--- config.mk ---
export PLATFORM = ihp-sg13g2
export DESIGN_NAME = aes128_cipher_loader
export DESIGN_NICKNAME = d
export VERILOG_FILES = /design/src/rtl/aes128_cipher_loader.sv
export SDC_FILE = /design/constraint.sdc
export NUM_CORES = 1
export LEC_CHECK = 0
export ABC_AREA = 1
export BUFFER_PORTS_ARGS = -buffer_cell sg13g2_buf_4
export CORE_ASPECT_RATIO = 1.2
export CORE_MARGIN = 20
export CORE_UTILIZATION = 40
export DETAILED_ROUTE_END_ITERATION = 6
export GPL_TIMING_DRIVEN = 0
export PLACE_DENSITY = 0.73
export SLEW_MARGIN = 20
export SYNTH_ARGS = -nofsm -noshare
export SYNTH_HDL_FRONTEND = slang
export SYNTH_SLANG_ARGS = --single-unit
--- constraint.sdc ---
create_clock -name clk_sys -period 10.35 [get_ports clk_sys]
set_input_delay 3.105 -clock clk_sys [delete_from_list [all_inputs] [get_ports clk_sys]]
set_output_delay 3.105 -clock clk_sys [all_outputs]
set_load 0.01 [all_outputs]
--- src/rtl/aes128_cipher_loader.sv ---
// Assembles a 128-bit key and plaintext from a 32-bit valid/ready bus and launches the AES core.
// Defining AES_LOADER_TIMEOUT_EN adds a sticky watchdog on the wait-for-completion state.
module aes128_cipher_loader #(
    parameter int unsigned WAIT_MIN       = 2,
    parameter int unsigned TIMEOUT_CYCLES = 64
) (
    input  logic         clk_sys,
    input  logic         rst,
    input  logic         in_valid,
    output logic         in_ready,
    input  logic [31:0]  in_data,
    input  logic         in_is_key,
    output logic [127:0] cipher_key,
    output logic [127:0] plain_text,
    output logic         cipher_en,
    input  logic         cipher_ready,
    output logic         key_valid,
    output logic         busy,
    output logic         done,
    output logic         timeout_err
);

    if (WAIT_MIN < 1) begin : g_bad_wait_min
        $error("WAIT_MIN must be at least 1");
    end
    if (TIMEOUT_CYCLES < 1) begin : g_bad_timeout
        $error("TIMEOUT_CYCLES must be at least 1");
    end

    localparam int unsigned GuardW = $clog2(WAIT_MIN + 1);
    localparam logic [GuardW-1:0] GuardLast = GuardW'(WAIT_MIN - 1);

    typedef enum logic [1:0] {StIdle, StPend, StLaunch, StWait} state_e;

    state_e            state;
    logic [1:0]        key_cnt;
    logic [1:0]        pt_cnt;
    // Only the first three words need staging; the fourth commits straight from the bus.
    logic [95:0]       key_stage;
    logic [95:0]       pt_stage;
    logic [GuardW-1:0] guard;
    logic              guard_done;
    logic              key_acc;
    logic              pt_acc;
    logic              key_last;
    logic              pt_last;

`ifdef AES_LOADER_TIMEOUT_EN
    localparam int unsigned TmoW = $clog2(TIMEOUT_CYCLES + 1);
    localparam logic [TmoW-1:0] TmoLast = TmoW'(TIMEOUT_CYCLES - 1);
    logic [TmoW-1:0] tmo_cnt;
`else
    assign timeout_err = 1'b0;
`endif

    always_comb begin
        in_ready = 1'b0;
        if (!rst) begin
            unique case (state)
                StIdle:  in_ready = 1'b1;
                StPend:  in_ready = in_is_key;
                default: in_ready = 1'b0;
            endcase
        end
    end

    assign key_acc    = in_valid && in_ready && in_is_key;
    assign pt_acc     = in_valid && in_ready && !in_is_key;
    assign key_last   = key_acc && (key_cnt == 2'd3);
    assign pt_last    = pt_acc && (pt_cnt == 2'd3);
    assign guard_done = (guard >= GuardLast);

    always_ff @(posedge clk_sys or posedge rst) begin
        if (rst) begin
            state      <= StIdle;
            key_cnt    <= 2'd0;
            pt_cnt     <= 2'd0;
            key_stage  <= '0;
            pt_stage   <= '0;
            cipher_key <= '0;
            plain_text <= '0;
            key_valid  <= 1'b0;
            cipher_en  <= 1'b0;
            busy       <= 1'b0;
            done       <= 1'b0;
            guard      <= '0;
`ifdef AES_LOADER_TIMEOUT_EN
            tmo_cnt     <= '0;
            timeout_err <= 1'b0;
`endif
        end else begin
            cipher_en <= 1'b0;
            done      <= 1'b0;

            if (key_acc) begin
                key_cnt <= key_cnt + 2'd1;
                if (key_last) begin
                    cipher_key <= {key_stage, in_data};
                    key_valid  <= 1'b1;
                end else begin
                    key_stage <= {key_stage[63:0], in_data};
                    key_valid <= 1'b0;
                end
            end

            if (pt_acc) begin
                pt_cnt <= pt_cnt + 2'd1;
                if (pt_last) begin
                    plain_text <= {pt_stage, in_data};
                end else begin
                    pt_stage <= {pt_stage[63:0], in_data};
                end
            end

            unique case (state)
                StIdle: begin
                    if (pt_last) begin
                        if (key_valid) begin
                            state     <= StLaunch;
                            cipher_en <= 1'b1;
                            busy      <= 1'b1;
                        end else begin
                            state <= StPend;
                        end
                    end
                end
                StPend: begin
                    if (key_last) begin
                        state     <= StLaunch;
                        cipher_en <= 1'b1;
                        busy      <= 1'b1;
                    end
                end
                StLaunch: begin
                    state <= StWait;
                    guard <= '0;
`ifdef AES_LOADER_TIMEOUT_EN
                    tmo_cnt <= '0;
`endif
                end
                StWait: begin
                    if (!guard_done) begin
                        guard <= guard + GuardW'(1);
                    end
                    // Completion wins over a timeout sampled at the same edge.
                    if (guard_done && cipher_ready) begin
                        state <= StIdle;
                        done  <= 1'b1;
                        busy  <= 1'b0;
                    end
`ifdef AES_LOADER_TIMEOUT_EN
                    else if (tmo_cnt == TmoLast) begin
                        state       <= StIdle;
                        busy        <= 1'b0;
                        timeout_err <= 1'b1;
                    end else begin
                        tmo_cnt <= tmo_cnt + TmoW'(1);
                    end
`endif
                end
            endcase
        end
    end

endmodule

### Word level (Yosys, flattened, before mapping)

Index checks and enable logic that the tools add are counted.

| storage, ports and cells | value |
|---|---|
| register bits | 460 |
| latch bits | 0 |
| RAM bits | 0 |
| ROM bits | 0 |
| input bits | 37 |
| logic and storage cells | 65 |
| memories | 0 |

| cells by class | value |
|---|---|
| add/subtract/negate cells | 3 |
| multipliers | 0 |
| divide/modulo/power cells | 0 |
| $lt $le $gt $ge | 1 |
| equality and inequality tests | 10 |
| shifts and indexed selects | 0 |
| muxes and demuxes | 20 |
| bitwise logic cells | 2 |
| reductions and logical operators | 17 |

Operators with widths:

| operator | number |
|---|---|
| $mux W1 | 10 |
| $mux W2 | 5 |
| $ne A2 B2 Y1 const B | 5 |
| $reduce_and A2 Y1 | 5 |
| $eq A2 B2 Y1 const B | 4 |
| $pmux W2 S4 | 1 |
| $add A2 B1 Y2 const B | 3 |
| $logic_and A1 B1 Y1 | 6 |
| $reduce_and A5 Y1 | 1 |
| $pmux W1 S2 | 2 |
| $pmux W2 S2 | 1 |
| $pmux W1 S3 | 1 |
| $reduce_and A3 Y1 | 1 |
| $reduce_bool A3 Y1 | 1 |
| $eq A2 B1 Y1 const B | 1 |
| $ge A2 B1 Y1 const B | 1 |
| $logic_not A2 Y1 | 1 |
| $not A1 Y1 | 2 |
| $reduce_bool A2 Y1 | 1 |
| $logic_not A1 Y1 | 1 |

### Depth between registers and ports, before layout

Gate-level depths: netlist of run 1.

| logic depth | value |
|---|---|
| depth in word-level cells | 8 |
| gate-level depth with buffers | 10 |
| mapped depth without buffers | 9 |

### Least setup slack after synthesis of run 1

OpenSTA, ideal clock, no wires.

| path | value |
|---|---|
| path kind | input -> output |
| start | in in_is_key |
| end | out in_ready |
| arrival time | 3.301 ns |
| required time | 7.245 ns |
| slack | 3.944 ns |
| stages | 3 |
| buffers on the path | 0 |
| cell sequence | inv_1 -> nand2_1 -> and2_1 |

| between the ends | value |
|---|---|
| cells in the longest elaborated chain, start to end | 2 |

RTL lines:

| item | RTL line | text |
|---|---|---|
| from (decl) | 12 | `input logic in_is_key,` |
| $pmux W1 S2 | 59 | `unique case (state)` |
| $mux W1 | 58 | `if (!rst) begin` |
| to (decl) | 10 | `output logic in_ready,` |

No other way between the ends.

### Final worst setup path of run 1

Same ends and word-level chain as after synthesis.

==> results of run 1 <==
==> synth_stat cells <==
library cell  instances  area (um2)
buf_8                14         330
nor2b_2               1        12.7
a21oi_1             133        1210
nand2_1             267        1940
nor2_2                3        32.7
nand2_2               2        21.8
buf_2                35         318
buf_4                44         639
inv_1               172         936
o21ai_1             263        2390
nand2b_1              1        9.07
nor2_1              131         951
xor2_1                1        14.5
tielo                 1        7.26
nor2b_1               3        27.2
dfrbpq_1            460       22500
xnor2_1               2        29.0
and2_1                2        18.1
mux2_1               63        1140
nand4_1               1        10.9
nand3_1               3        27.2
buf_1                 3        21.8
==> state kept, by name, indices dropped and copies added, names as in the netlist <==
register    flops
cipher_key    128
plain_text    128
key_stage      96
pt_stage       96
guard           2
key_cnt         2
pt_cnt          2
state           2
busy            1
cipher_en       1
done            1
key_valid       1
==> logic make-up after synthesis <==
family	after synthesis
flip-flops	460
AND/OR/NAND/NOR	414
AO/OA/AOI/OAI	396
buffers and inverters	268
multiplexers	63
XOR/XNOR	3
other	1
==> cells in the final DEF (no fill, tap or decap), types with 3 or more instances in the layout <==
cell and n:
buf_2 35, nand3_1 3, dfrbpq_1 460, buf_1 178, buf_4 341, nor2_2 3
mux2_1 63, nand2_1 267, inv_1 171, a21oi_1 133, nor2b_1 3, o21ai_1 263
buf_8 14, nor2_1 131, buf_16 81
==> worst max path at each step <==
stage / to / slack (ns) / cells after the start
floorplan: busy$_DFFE_PP0P_ / 3.15 / 1
global route: in_ready / 3.72 / 5
detailed placement: in_ready / 3.76 / 5
global placement: cipher_key[8]$_DFFE_PP0P_ / 1.60 / 2
finish: in_ready / 3.74 / 5
CTS: in_ready / 3.76 / 5
==> power breakdown <==
group	switching, mW	internal, mW	total (mW)
Clock	0.541	1.14	1.68
Sequential	0.273	3.41	3.69
Combinational	0.589	0.590	1.18
==> final cells by class <==
| cell class | instances | area share (%) |
|---|---|---|
| multi-input cells | 876 | 18.7 |
| inverters | 172 | 2.24 |
| tie cells | 1 | 0.0173 |
| clock buffers | 81 | 8.77 |
| plain buffers | 96 | 3.12 |
| flip-flops and latches | 460 | 53.8 |
| repair buffers | 472 | 13.3 |
| clock inverters | 1 | 0.0260 |
==> critical path, stage by stage <==
cell and delay (ns):
buf_4 0.06, inv_1 0.07, nand2_1 0.10, and2_1 0.09
buf_4 0.07
==> stage by stage <==
step                area, um2  power, mW  hold WS [ns]  utilization [%]  worst slack, ns
global route            41900       6.78         0.283             51.9             3.72
global placement        36900       4.84         0.265             45.8             1.60
CTS                     41900       6.56         0.280             51.9             3.76
finish                  41900       6.54         0.281             51.9             3.74
detailed placement      38200       4.88         0.271             47.4             3.76
floorplan               32600       4.18         0.256                -             3.15
==> per-layer routing <==
metal | vias to the layer above | GRT usage, % | share of wire [%]
Metal5 | - | 0 | 0.089
Metal4 | 7 | 0.320 | 3.0
Metal3 | 315 | 16.5 | 48
Metal2 | 6457 | 23.2 | 49
Metal1 | 6663 | - | -
==> impl_results.html, run 1 <==
<table>
<tr><th>Metric</th><th>Value</th></tr>
<tr><th colspan="2">Logic synthesis</th></tr>
<tr><td>Portion of the post-synthesis area used by sequential elements</td><td>69.1%</td></tr>
<tr><td>Post-synthesis share of cell area spent on xor and xnor gates</td><td>0.134%</td></tr>
<tr><td>Fraction of the mapped netlist area in simple logic gates</td><td>9.35%</td></tr>
<tr><td>Share of the synthesized area in compound gates (AO/OA/AOI/OAI)</td><td>11.0%</td></tr>
<tr><td>Number of register bits inferred by synthesis</td><td>460</td></tr>
<tr><td>Summed instance area of the synthesized netlist</td><td>32600 um2</td></tr>
<tr><td>Dominant combinational cell family by area after synthesis</td><td>compound AO/OA/AOI/OAI gates</td></tr>
<tr><td>Gate count after technology mapping</td><td>1605</td></tr>
<tr><td>Syn Nets</td><td>1642</td></tr>
<tr><td>Mean post-synth cell area</td><td>20.3 um2</td></tr>
<tr><td>Yosys synthesis warning count</td><td>1</td></tr>
<tr><td>Multiplexer area fraction after synthesis</td><td>about 3.5%</td></tr>
<tr><td>Count of different cell masters after synthesis</td><td>22</td></tr>
<tr><th colspan="2">Place</th></tr>
<tr><td>Routability Congestion</td><td>0.552</td></tr>
<tr><td>Cell Count Post-Placement</td><td>2077</td></tr>
<tr><td>Number of buffers inserted by port buffering</td><td>297</td></tr>
<tr><td>DP HPWL</td><td>64.6 mm</td></tr>
<tr><th colspan="2">Worst setup path</th></tr>
<tr><td>Arrival time of data at the critical path endpoint</td><td>between 3 and 4 ns</td></tr>
<tr><td>CP Launch Point</td><td>in_is_key</td></tr>
<tr><td>Setup crit end kind</td><td>output pin</td></tr>
<tr><td>Reg2reg start</td><td>state[1]$_DFFE_PP0P_</td></tr>
<tr><td>Worst-path fanout max</td><td>3</td></tr>
<tr><td>WP data required</td><td>7.25 ns</td></tr>
<tr><td>R2R Path End</td><td>plain_text[13]$_DFFE_PP0P_</td></tr>
<tr><td>Depth of the most critical reg-to-reg path</td><td>13</td></tr>
<tr><td>Critical setup path kind</td><td>input pin to output pin</td></tr>
<tr><td>Setup crit start kind</td><td>input pin</td></tr>
<tr><td>Setup slack, reg-to-reg</td><td>7.95 ns</td></tr>
<tr><th colspan="2">Timing</th></tr>
<tr><td>Setup Viol. Count Final</td><td>0</td></tr>
<tr><td>Hold Violations, Final</td><td>0</td></tr>
<tr><td>Number of max-fanout violations in the final report</td><td>1</td></tr>
<tr><td>Setup clock skew after layout</td><td>0.0175 ns</td></tr>
<tr><td>Final critical path time including I/O delays and setup</td><td>between 6 and 7 ns</td></tr>
<tr><td>Share of the clock period used by the worst path</td><td>63.9%</td></tr>
<tr><td>Highest attainable clock frequency</td><td>0.151 GHz</td></tr>
<tr><td>RSZ-0062 raised after global routing</td><td>no</td></tr>
<tr><td>Pin slew with the least headroom to its limit</td><td>0.467 ns</td></tr>
<tr><td>Post-Route Setup TNS</td><td>0 ns</td></tr>
<tr><td>Pins Over Slew Limit</td><td>0</td></tr>
<tr><td>Tightest slew margin relative to the limit</td><td>81.4%</td></tr>
<tr><th colspan="2">Drt</th></tr>
<tr><td>Routed length on Metal2</td><td>39.2 mm</td></tr>
<tr><td>Pre-antenna DRT Iters</td><td>5</td></tr>
<tr><td>Wire length on Metal3</td><td>38.3 mm</td></tr>
<tr><td>DR WL/cell</td><td>37.1 um</td></tr>
<tr><td>DR iter-0 viols</td><td>780</td></tr>
<tr><td>Final ANT Viol Nets</td><td>0</td></tr>
<tr><td>Vias after detailed routing</td><td>approximately 13000</td></tr>
<tr><td>Detail Route Metal4 WL</td><td>2.44 mm</td></tr>
<tr><td>Drt drc</td><td>0</td></tr>
<tr><td>Vias per cell</td><td>6.23</td></tr>
<tr><td>Post-Route WL</td><td>80.0 mm</td></tr>
<tr><th colspan="2">Pwr</th></tr>
<tr><td>Reported leakage power</td><td>2790 nW</td></tr>
<tr><td>Power per cell area</td><td>156 nW/um2</td></tr>
<tr><td>Maximum ir drop on the vdd rail</td><td>2.08 mV</td></tr>
<tr><th colspan="2">CTS</th></tr>
<tr><td>Insertion delay of the later-clocked pin in the worst-skew pair</td><td>0.33 ns</td></tr>
<tr><td>Sink Count</td><td>460</td></tr>
<tr><td>Post-CTS setup buffer count</td><td>0</td></tr>
<tr><td>Clock buffers created by TritonCTS</td><td>between 70 and 80</td></tr>
<tr><td>H-Tree Level Count</td><td>4</td></tr>
<tr><td>Maximum count of clock buffers along a single path</td><td>3</td></tr>
<tr><td>Clk pin slew, worst setup/hold paths</td><td>0.02 ns</td></tr>
<tr><td>CTS tree</td><td>done</td></tr>
<tr><td>Resized cells post-CTS</td><td>0</td></tr>
<tr><td>Post-CTS Hold Fix Bufs</td><td>0</td></tr>
<tr><td>Clock Tree Root</td><td>buf_16</td></tr>
<tr><th colspan="2">Final layout</th></tr>
<tr><td>Nets</td><td>2191</td></tr>
<tr><td>Register cell area after layout</td><td>roughly 23000 um2</td></tr>
<tr><td>Fill cell instance count of the final layout</td><td>4168</td></tr>
<tr><td>Area occupied by multi-input gates</td><td>7830 um2</td></tr>
<tr><td>Signed area change from the synthesized netlist to the final layout</td><td>28.4%</td></tr>
<tr><td>Number of non-filler instances in the completed layout</td><td>approximately 2200</td></tr>
<tr><td>Fraction of final layout cells sized beyond drive strength 1</td><td>22.2%</td></tr>
<tr><td>Total inserted antenna cells</td><td>0</td></tr>
<tr><th colspan="2">Global route</th></tr>
<tr><td>Wire length of the first global-routing pass</td><td>116 mm</td></tr>
<tr><td>Gr usage total</td><td>9.84%</td></tr>
<tr><td>Vias in the first global route</td><td>14300</td></tr>
<tr><td>Pin count of the biggest net entering global routing</td><td>17</td></tr>
<tr><td>Total congestion overflow after global routing</td><td>0</td></tr>
<tr><td>Number of antenna violations at the first check in global routing</td><td>0</td></tr>
<tr><th colspan="2">Worst hold path</th></tr>
<tr><td>Worst min-delay path class</td><td>register to register</td></tr>
<tr><td>End point of the most critical hold path</td><td>guard[1]$_DFFE_PP0P_</td></tr>
<tr><td>Hold Crit Start</td><td>guard[1]$_DFFE_PP0P_</td></tr>
<tr><td>Hold depth</td><td>1</td></tr>
<tr><th colspan="2">Floorplanning</th></tr>
<tr><td>CORE AREA</td><td>80600 um2</td></tr>
<tr><td>Die Height</td><td>between 300 and 400 um</td></tr>
<tr><td>Initial cell density of the core</td><td>40.4%</td></tr>
<tr><td>Number of tap cells inserted</td><td>0</td></tr>
<tr><td>DIE AREA</td><td>106000 um2</td></tr>
<tr><td>DIE WIDTH</td><td>301 um</td></tr>
<tr><td>Row count</td><td>82</td></tr>
<tr><td># IOs</td><td>299</td></tr>
<tr><th colspan="2">Run status</th></tr>
<tr><td>Violated checks</td><td>max-fanout violations</td></tr>
<tr><td>Result of the run</td><td>finished with violations</td></tr>
<tr><th colspan="2">Flow run</th></tr>
<tr><td>Number of max-cap violations</td><td>0</td></tr>
</table>
No activity file was read; power rests on OpenSTA's default activity.
==> run 2: changes to the inputs <==
PLACE_DENSITY = 0.71   (was 0.73)
clock period = 6.1 ns   (was 10.35 ns; I/O delays follow)
==> run 2 against run 1 <==
Compared with the run above:
- the run still ends with max-fanout violations unresolved
- critical path depth is the same
- worst hold slack lost 0.0064 ns
- core utilization about the same
- final cell count barely moved
- clock skew decreased by 0.0052 ns
- combinational power grew 68%
- global-route usage shrank 0.21 points
- total power is 69% higher
- first-iteration DRC count decreased by 17%
- critical endpoint unchanged
==> impl_results.html, run 2 (synthesis gave the netlist of run 1 again) <==
<table>
<tr><th>Metric</th><th>Value</th></tr>
<tr><th colspan="2">Pwr</th></tr>
<tr><td>Logic pwr share</td><td>17.9%</td></tr>
<tr><td>Switching power total</td><td>2.37 mW</td></tr>
<tr><td>Share of total power in sequential cells</td><td>56.4%</td></tr>
<tr><td>Design internal power</td><td>8.72 mW</td></tr>
<tr><td>Maximum ir drop on the vdd rail</td><td>~2.7 mV</td></tr>
<tr><td>Clock network fraction of design power</td><td>25.7%</td></tr>
<tr><td>Reported leakage power</td><td>2790 nW</td></tr>
<tr><td>Power per cell area</td><td>265 nW/um2</td></tr>
<tr><td>Switching power as a share of total power</td><td>21.4%</td></tr>
<tr><td>Power consumption</td><td>11.1 mW</td></tr>
<tr><th colspan="2">Timing</th></tr>
<tr><td>Tightest slew margin relative to the limit</td><td>81.3%</td></tr>
<tr><td>RSZ-0062 raised after global routing</td><td>no</td></tr>
<tr><td>Highest attainable clock frequency</td><td>0.250 GHz</td></tr>
<tr><td>Post-Route Setup TNS</td><td>0 ns</td></tr>
<tr><td>Pin slew with the least headroom to its limit</td><td>0.469 ns</td></tr>
<tr><td>Pins Over Slew Limit</td><td>0</td></tr>
<tr><td>Setup Viol. Count Final</td><td>0</td></tr>
<tr><td>Share of the clock period used by the worst path</td><td>65.7%</td></tr>
<tr><td>Setup clock skew after layout</td><td>0.0123 ns</td></tr>
<tr><td>Hold Violations, Final</td><td>0</td></tr>
<tr><td>Final critical path time including I/O delays and setup</td><td>4.01 ns</td></tr>
<tr><td>Number of max-fanout violations in the final report</td><td>1</td></tr>
<tr><th colspan="2">Flow run</th></tr>
<tr><td>Number of max-cap violations</td><td>0</td></tr>
<tr><th colspan="2">Place</th></tr>
<tr><td>Number of buffers inserted by port buffering</td><td>297</td></tr>
<tr><td>Cell Count Post-Placement</td><td>2076</td></tr>
<tr><td>Routability Congestion</td><td>0.546</td></tr>
<tr><td>DP HPWL</td><td>63.8 mm</td></tr>
<tr><th colspan="2">Worst setup path</th></tr>
<tr><td>Setup crit end kind</td><td>output pin</td></tr>
<tr><td>Setup slack, reg-to-reg</td><td>3.75 ns</td></tr>
<tr><td>R2R Path End</td><td>plain_text[48]$_DFFE_PP0P_</td></tr>
<tr><td>WP data required</td><td>4.27 ns</td></tr>
<tr><td>Depth of the most critical reg-to-reg path</td><td>13</td></tr>
<tr><td>Critical setup path kind</td><td>input pin to output pin</td></tr>
<tr><td>Reg2reg start</td><td>state[1]$_DFFE_PP0P_</td></tr>
<tr><td>Worst-path fanout max</td><td>3</td></tr>
<tr><td>Setup crit start kind</td><td>input pin</td></tr>
<tr><td>Arrival time of data at the critical path endpoint</td><td>2.18 ns</td></tr>
<tr><th colspan="2">Worst hold path</th></tr>
<tr><td>Hold Crit Start</td><td>guard[1]$_DFFE_PP0P_</td></tr>
<tr><td>End point of the most critical hold path</td><td>guard[1]$_DFFE_PP0P_</td></tr>
<tr><td>Hold depth</td><td>1</td></tr>
<tr><td>Worst min-delay path class</td><td>register to register</td></tr>
<tr><th colspan="2">Drt</th></tr>
<tr><td>DR iter-0 viols</td><td>646</td></tr>
<tr><td>Vias per cell</td><td>roughly 6.1</td></tr>
<tr><td>Vias after detailed routing</td><td>13200</td></tr>
<tr><td>Drt drc</td><td>0</td></tr>
<tr><td>DR WL/cell</td><td>36.6 um</td></tr>
<tr><td>Final ANT Viol Nets</td><td>0</td></tr>
<tr><td>Pre-antenna DRT Iters</td><td>5</td></tr>
<tr><td>Post-Route WL</td><td>79.0 mm</td></tr>
<tr><th colspan="2">Global route</th></tr>
<tr><td>Wire length of the first global-routing pass</td><td>approximately 110 mm</td></tr>
<tr><td>Total congestion overflow after global routing</td><td>0</td></tr>
<tr><td>Vias in the first global route</td><td>14000</td></tr>
<tr><td>Number of antenna violations at the first check in global routing</td><td>0</td></tr>
<tr><td>Pin count of the biggest net entering global routing</td><td>17</td></tr>
<tr><td>Gr usage total</td><td>9.63%</td></tr>
<tr><th colspan="2">CTS</th></tr>
<tr><td>Clock Tree Root</td><td>buf_16</td></tr>
<tr><td>Resized cells post-CTS</td><td>0</td></tr>
<tr><td>Post-CTS setup buffer count</td><td>0</td></tr>
<tr><td>Maximum count of clock buffers along a single path</td><td>3</td></tr>
<tr><td>Insertion delay of the later-clocked pin in the worst-skew pair</td><td>0.32 ns</td></tr>
<tr><td>H-Tree Level Count</td><td>4</td></tr>
<tr><td>Post-CTS Hold Fix Bufs</td><td>0</td></tr>
<tr><td>Clk pin slew, worst setup/hold paths</td><td>roughly 0.03 ns</td></tr>
<tr><td>Sink Count</td><td>460</td></tr>
<tr><td>CTS tree</td><td>done</td></tr>
<tr><td>Clock buffers created by TritonCTS</td><td>between 70 and 80</td></tr>
<tr><th colspan="2">Final layout</th></tr>
<tr><td>Highest-count cells in the layout ignoring fill and taps</td><td>dfrbpq_1, buf_4, nand2_1, o21ai_1, buf_1</td></tr>
<tr><td>Total inserted antenna cells</td><td>0</td></tr>
<tr><td>Nets</td><td>between 2000 and 2500</td></tr>
<tr><td>Fraction of final layout cells sized beyond drive strength 1</td><td>22.2%</td></tr>
<tr><td>Number of non-filler instances in the completed layout</td><td>2158</td></tr>
<tr><td>Commonest non-fill, non-tap cell in the layout</td><td>dfrbpq_1</td></tr>
<tr><td>Regs by FF count</td><td>cipher_key (128), plain_text (128)</td></tr>
<tr><td>Signed area change from the synthesized netlist to the final layout</td><td>28.4%</td></tr>
<tr><td>Fill cell instance count of the final layout</td><td>4218</td></tr>
<tr><th colspan="2">Floorplanning</th></tr>
<tr><td>DIE WIDTH</td><td>301 um</td></tr>
<tr><td># IOs</td><td>299</td></tr>
<tr><td>CORE AREA</td><td>between 80000 and 90000 um2</td></tr>
<tr><td>DIE AREA</td><td>106000 um2</td></tr>
<tr><td>Initial cell density of the core</td><td>40.4%</td></tr>
<tr><td>Number of tap cells inserted</td><td>0</td></tr>
<tr><td>Die Height</td><td>between 300 and 400 um</td></tr>
<tr><td>Row count</td><td>82</td></tr>
<tr><th colspan="2">Run status</th></tr>
<tr><td>Result of the run</td><td>finished with violations</td></tr>
<tr><td>Violated checks</td><td>max-fanout violations</td></tr>
</table>
run 2: cell count changes in the layout (fill, tap and decap cells not counted):
cell | before | now
buf_1 | 178 | 177
run 2: cell type report:
| class | count | area [um2] | share of cell area (%) |
|---|---|---|---|
| Clock buffer | 81 | 3670 | 8.77 |
| Multi-Input combinational cell | 876 | 7830 | 18.7 |
| Sequential cell | 460 | 22500 | 53.8 |
| Buffer | 96 | 1310 | 3.12 |
| Clock inverter | 1 | 10.9 | 0.0260 |
| Inverter | 172 | 938 | 2.24 |
| Tie cell | 1 | 7.26 | 0.0173 |
| Timing Repair Buffer | 471 | 5570 | 13.3 |
run 2: layer usage:
layer | global-route usage [%] | wire [um]
Metal4 | 0.0324 | 1670
Metal2 | 22.7 | 38900
Metal3 | 16.4 | 38300
Metal5 | 0 | 143
run 2: power by group through the flow:
stage / logic (mW) / clock network [mW] / registers (mW)
after floorplan: 0.811 / 0 / 6.28
after global placement: 1.90 / 0 / 6.32
after detailed placement: 1.99 / 0 / 6.27
after CTS: 2.01 / 2.87 / 6.25
after global routing: 2.19 / 2.97 / 6.33
final: 1.98 / 2.86 / 6.25
run 2: how the worst max path moves through the flow:
stage,endpoint,startpoint,slack [ns],cells after the start
after global routing,in_ready,in_is_key,2.06,5
after floorplan,busy$_DFFE_PP0P_,rst,0.17,1
final,in_ready,in_is_key,2.09,5
after CTS,in_ready,in_is_key,2.09,5
after global placement,cipher_key[8]$_DFFE_PP0P_,rst,-1.45,2
after detailed placement,plain_text[12]$_DFFE_PP0P_,in_is_key,2.07,13
run 2: critical path: stages:
cell and delay, ns:
buf_4 0.06, inv_1 0.06, nand2_1 0.08, and2_1 0.08
buf_4 0.07
run 2: stage by stage:
stage	setup slack, ns	area [um2]	util (%)	hold slack [ns]
4_1_cts	2.09	41900	51.9	0.266
2_1_floorplan	0.171	32600	-	0.256
5_1_grt	2.06	41900	51.9	0.290
3_5_place_dp	2.07	38200	47.4	0.266
6_report	2.09	41900	51.9	0.274
3_3_place_gp	-1.45	36900	45.8	0.265
==> run 3: changes to the inputs <==
PLACE_DENSITY = 0.73   (was 0.71)
clock period = 3.49 ns   (was 6.1 ns; I/O delays follow)
==> run 3 against run 2 <==
Compared with the run above:
- the flow still finishes with violations (max-fanout violations)
- critical path depth up 8
- combinational power increased by 75%
- cell area barely moved
- sequential power is 74% higher
- critical path type is now input pin to register
- non-clock buffer count fell by 2
- global-route usage up 0.18 points
- register-to-register slack got worse by 2.6 ns
- worst hold slack worse by 0.0025 ns
- sequential cell count did not move
- core utilization is essentially flat
- routed wire length rose by 1.2%
- largest cell class unchanged
==> impl_results.html, run 3 (synthesis gave the netlist of run 1 again) <==
<table>
<tr><th>Metric</th><th>Value</th></tr>
<tr><th colspan="2">Worst setup path</th></tr>
<tr><td>Setup crit start kind</td><td>input pin</td></tr>
<tr><td>Arrival time of data at the critical path endpoint</td><td>3.05 ns</td></tr>
<tr><td>Critical setup path kind</td><td>input pin to register</td></tr>
<tr><td>Setup slack, reg-to-reg</td><td>1.16 ns</td></tr>
<tr><td>Cell family contributing the most delay on the critical path</td><td>buffers and inverters</td></tr>
<tr><td>Cell at the slowest stage of the critical path</td><td>buf_1</td></tr>
<tr><td>Worst-path fanout max</td><td>8</td></tr>
<tr><td>Reg2reg start</td><td>state[0]$_DFFE_PP0P_</td></tr>
<tr><td>Cell-by-cell trace of the critical path</td><td>buf_4 -&gt; nor2_2 -&gt; nand4_1 -&gt; buf_2 -&gt; nor2b_2 -&gt; buf_8 -&gt; buf_1 -&gt; buf_8 -&gt; buf_1 -&gt; buf_8 -&gt; buf_1 -&gt; nor2_1 -&gt; a21oi_1</td></tr>
<tr><td>Setup crit end kind</td><td>register</td></tr>
<tr><td>Delay of the slowest cell on the worst path</td><td>roughly 0.3 ns</td></tr>
<tr><td>Depth of the most critical reg-to-reg path</td><td>13</td></tr>
<tr><td>Buffers and inverters on the worst path</td><td>8</td></tr>
<tr><td>R2R Path End</td><td>plain_text[37]$_DFFE_PP0P_</td></tr>
<tr><td>WP data required</td><td>about 3.7 ns</td></tr>
<tr><th colspan="2">Floorplanning</th></tr>
<tr><td>Row count</td><td>82</td></tr>
<tr><td># IOs</td><td>299</td></tr>
<tr><td>DIE AREA</td><td>106000 um2</td></tr>
<tr><td>Number of tap cells inserted</td><td>0</td></tr>
<tr><td>Die Height</td><td>353 um</td></tr>
<tr><td>CORE AREA</td><td>80600 um2</td></tr>
<tr><td>Initial cell density of the core</td><td>40.4%</td></tr>
<tr><td>DIE WIDTH</td><td>301 um</td></tr>
<tr><th colspan="2">Global route</th></tr>
<tr><td>Gr usage total</td><td>under 10%</td></tr>
<tr><td>Pin count of the biggest net entering global routing</td><td>17</td></tr>
<tr><td>Vias in the first global route</td><td>14200</td></tr>
<tr><td>Total congestion overflow after global routing</td><td>0</td></tr>
<tr><td>Wire length of the first global-routing pass</td><td>115 mm</td></tr>
<tr><td>Number of antenna violations at the first check in global routing</td><td>0</td></tr>
<tr><th colspan="2">Drt</th></tr>
<tr><td>Post-Route WL</td><td>roughly 80 mm</td></tr>
<tr><td>Routed length on Metal2</td><td>39.7 mm</td></tr>
<tr><td>Detail Route Metal4 WL</td><td>1.84 mm</td></tr>
<tr><td>Vias per cell</td><td>6.25</td></tr>
<tr><td>Wire length on Metal3</td><td>38.4 mm</td></tr>
<tr><td>Pre-antenna DRT Iters</td><td>4</td></tr>
<tr><td>Drt drc</td><td>0</td></tr>
<tr><td>Vias after detailed routing</td><td>~13000</td></tr>
<tr><td>DR WL/cell</td><td>37.1 um</td></tr>
<tr><td>DR iter-0 viols</td><td>759</td></tr>
<tr><td>Final ANT Viol Nets</td><td>0</td></tr>
<tr><td>Highest routed layer</td><td>Metal5</td></tr>
<tr><th colspan="2">Pwr</th></tr>
<tr><td>Reported leakage power</td><td>2800 nW</td></tr>
<tr><td>Maximum ir drop on the vdd rail</td><td>just under 4 mV</td></tr>
<tr><td>Power consumption</td><td>19.4 mW</td></tr>
<tr><td>Power per cell area</td><td>~460 nW/um2</td></tr>
<tr><th colspan="2">Final layout</th></tr>
<tr><td>Number of non-filler instances in the completed layout</td><td>approximately 2200</td></tr>
<tr><td>Total inserted antenna cells</td><td>0</td></tr>
<tr><td>Commonest non-fill, non-tap cell in the layout</td><td>dfrbpq_1</td></tr>
<tr><td>Signed area change from the synthesized netlist to the final layout</td><td>28.4%</td></tr>
<tr><td>Highest-count cells in the layout ignoring fill and taps</td><td>dfrbpq_1, buf_4, nand2_1, o21ai_1, buf_1</td></tr>
<tr><td>Fraction of final layout cells sized beyond drive strength 1</td><td>roughly 22%</td></tr>
<tr><td>Post-layout instance area</td><td>roughly 42000 um2</td></tr>
<tr><td>Regs by FF count</td><td>cipher_key (128), plain_text (128)</td></tr>
<tr><td>Nets</td><td>2188</td></tr>
<tr><th colspan="2">Worst hold path</th></tr>
<tr><td>End point of the most critical hold path</td><td>guard[1]$_DFFE_PP0P_</td></tr>
<tr><td>Worst min-delay path class</td><td>register to register</td></tr>
<tr><td>Hold depth</td><td>1</td></tr>
<tr><td>Hold Crit Start</td><td>guard[1]$_DFFE_PP0P_</td></tr>
<tr><th colspan="2">CTS</th></tr>
<tr><td>Insertion delay of the later-clocked pin in the worst-skew pair</td><td>around 0.32 ns</td></tr>
<tr><td>Clock buffers created by TritonCTS</td><td>75</td></tr>
<tr><td>H-Tree Level Count</td><td>4</td></tr>
<tr><td>Clk pin slew, worst setup/hold paths</td><td>around 0.03 ns</td></tr>
<tr><td>Clock Tree Root</td><td>buf_16</td></tr>
<tr><td>Post-CTS Hold Fix Bufs</td><td>0</td></tr>
<tr><td>Post-CTS setup buffer count</td><td>0</td></tr>
<tr><td>Maximum count of clock buffers along a single path</td><td>3</td></tr>
<tr><td>CTS tree</td><td>done</td></tr>
<tr><td>Resized cells post-CTS</td><td>0</td></tr>
<tr><td>Sink Count</td><td>460</td></tr>
<tr><th colspan="2">Timing</th></tr>
<tr><td>Number of max-fanout violations in the final report</td><td>1</td></tr>
<tr><td>Share of the clock period used by the worst path</td><td>82.0%</td></tr>
<tr><td>Final critical path time including I/O delays and setup</td><td>approximately 2.9 ns</td></tr>
<tr><td>Setup Viol. Count Final</td><td>0</td></tr>
<tr><td>Highest attainable clock frequency</td><td>0.349 GHz</td></tr>
<tr><td>Pins Over Slew Limit</td><td>0</td></tr>
<tr><td>Setup clock skew after layout</td><td>0.00825 ns</td></tr>
<tr><td>RSZ-0062 raised after global routing</td><td>no</td></tr>
<tr><td>Post-layout worst setup margin</td><td>0.629 ns</td></tr>
<tr><td>Tightest slew margin relative to the limit</td><td>between 80% and 90%</td></tr>
<tr><td>Pin slew with the least headroom to its limit</td><td>0.480 ns</td></tr>
<tr><td>Post-Route Setup TNS</td><td>0 ns</td></tr>
<tr><td>Hold Violations, Final</td><td>0</td></tr>
<tr><th colspan="2">Place</th></tr>
<tr><td>Cell Count Post-Placement</td><td>around 2100</td></tr>
<tr><td>Placed cell areas</td><td>38200 um2</td></tr>
<tr><td>Routability Congestion</td><td>0.558</td></tr>
<tr><td>Number of buffers inserted by port buffering</td><td>297</td></tr>
<tr><td>DP HPWL</td><td>64.3 mm</td></tr>
<tr><td>Minimum setup slack after placement</td><td>0.144 ns</td></tr>
<tr><th colspan="2">Flow run</th></tr>
<tr><td>Number of max-cap violations</td><td>0</td></tr>
<tr><th colspan="2">Run status</th></tr>
<tr><td>Violated checks</td><td>max-fanout violations</td></tr>
<tr><td>Result of the run</td><td>finished with violations</td></tr>
</table>
-- run 3: changes by cell type in the layout (fill, tap and decap cells not counted) --
cell / change
buf_1: -2
inv_2: -1
inv_4: +1
-- run 3: layout make-up --
| cell class | count | area (um2) |
|---|---|---|
| sequential | 460 | 22500 |
| fill | 4178 | 38800 |
| buffer | 96 | 1310 |
| clock inverter | 1 | 10.9 |
| inverter | 172 | 942 |
| timing repair buffer | 469 | 5560 |
| tie | 1 | 7.26 |
| multi-input combinational | 876 | 7830 |
| clock buffer | 81 | 3670 |
-- run 3: worst max path at each step --
stage | from | endpoint | slack, ns | depth (start not counted)
floorplan | rst | busy$_DFFE_PP0P_ | 0.26 | 1
global placement | rst | cipher_key[8]$_DFFE_PP0P_ | -0.74 | 2
detailed placement | rst | plain_text[16]$_DFFE_PP0P_ | 0.14 | 13
CTS | rst | plain_text[16]$_DFFE_PP0P_ | 0.49 | 13
global route | rst | plain_text[13]$_DFFE_PP0P_ | 0.37 | 13
finish | rst | plain_text[37]$_DFFE_PP0P_ | 0.63 | 13
-- run 3: where the power goes --
group,switching (mW),internal [mW],total [mW]
combinational,1.72,1.75,3.47
sequential,0.824,10.1,10.9
clock,1.62,3.37,5.00
total,4.17,15.2,19.4
-- run 3: metal layers --
metal,up-vias,track usage [%]
Metal1,6670,-
Metal2,6522,23.3
Metal3,278,16.5
Metal4,2,0.122
Metal5,-,0
-- run 3: per-stage QoR --
stage,utilization (%),hold slack (ns)
after global placement,45.8,0.265
final,51.9,0.272
after floorplan,-,0.256
after CTS,51.9,0.275
after detailed placement,47.3,0.266
after global routing,51.9,0.289
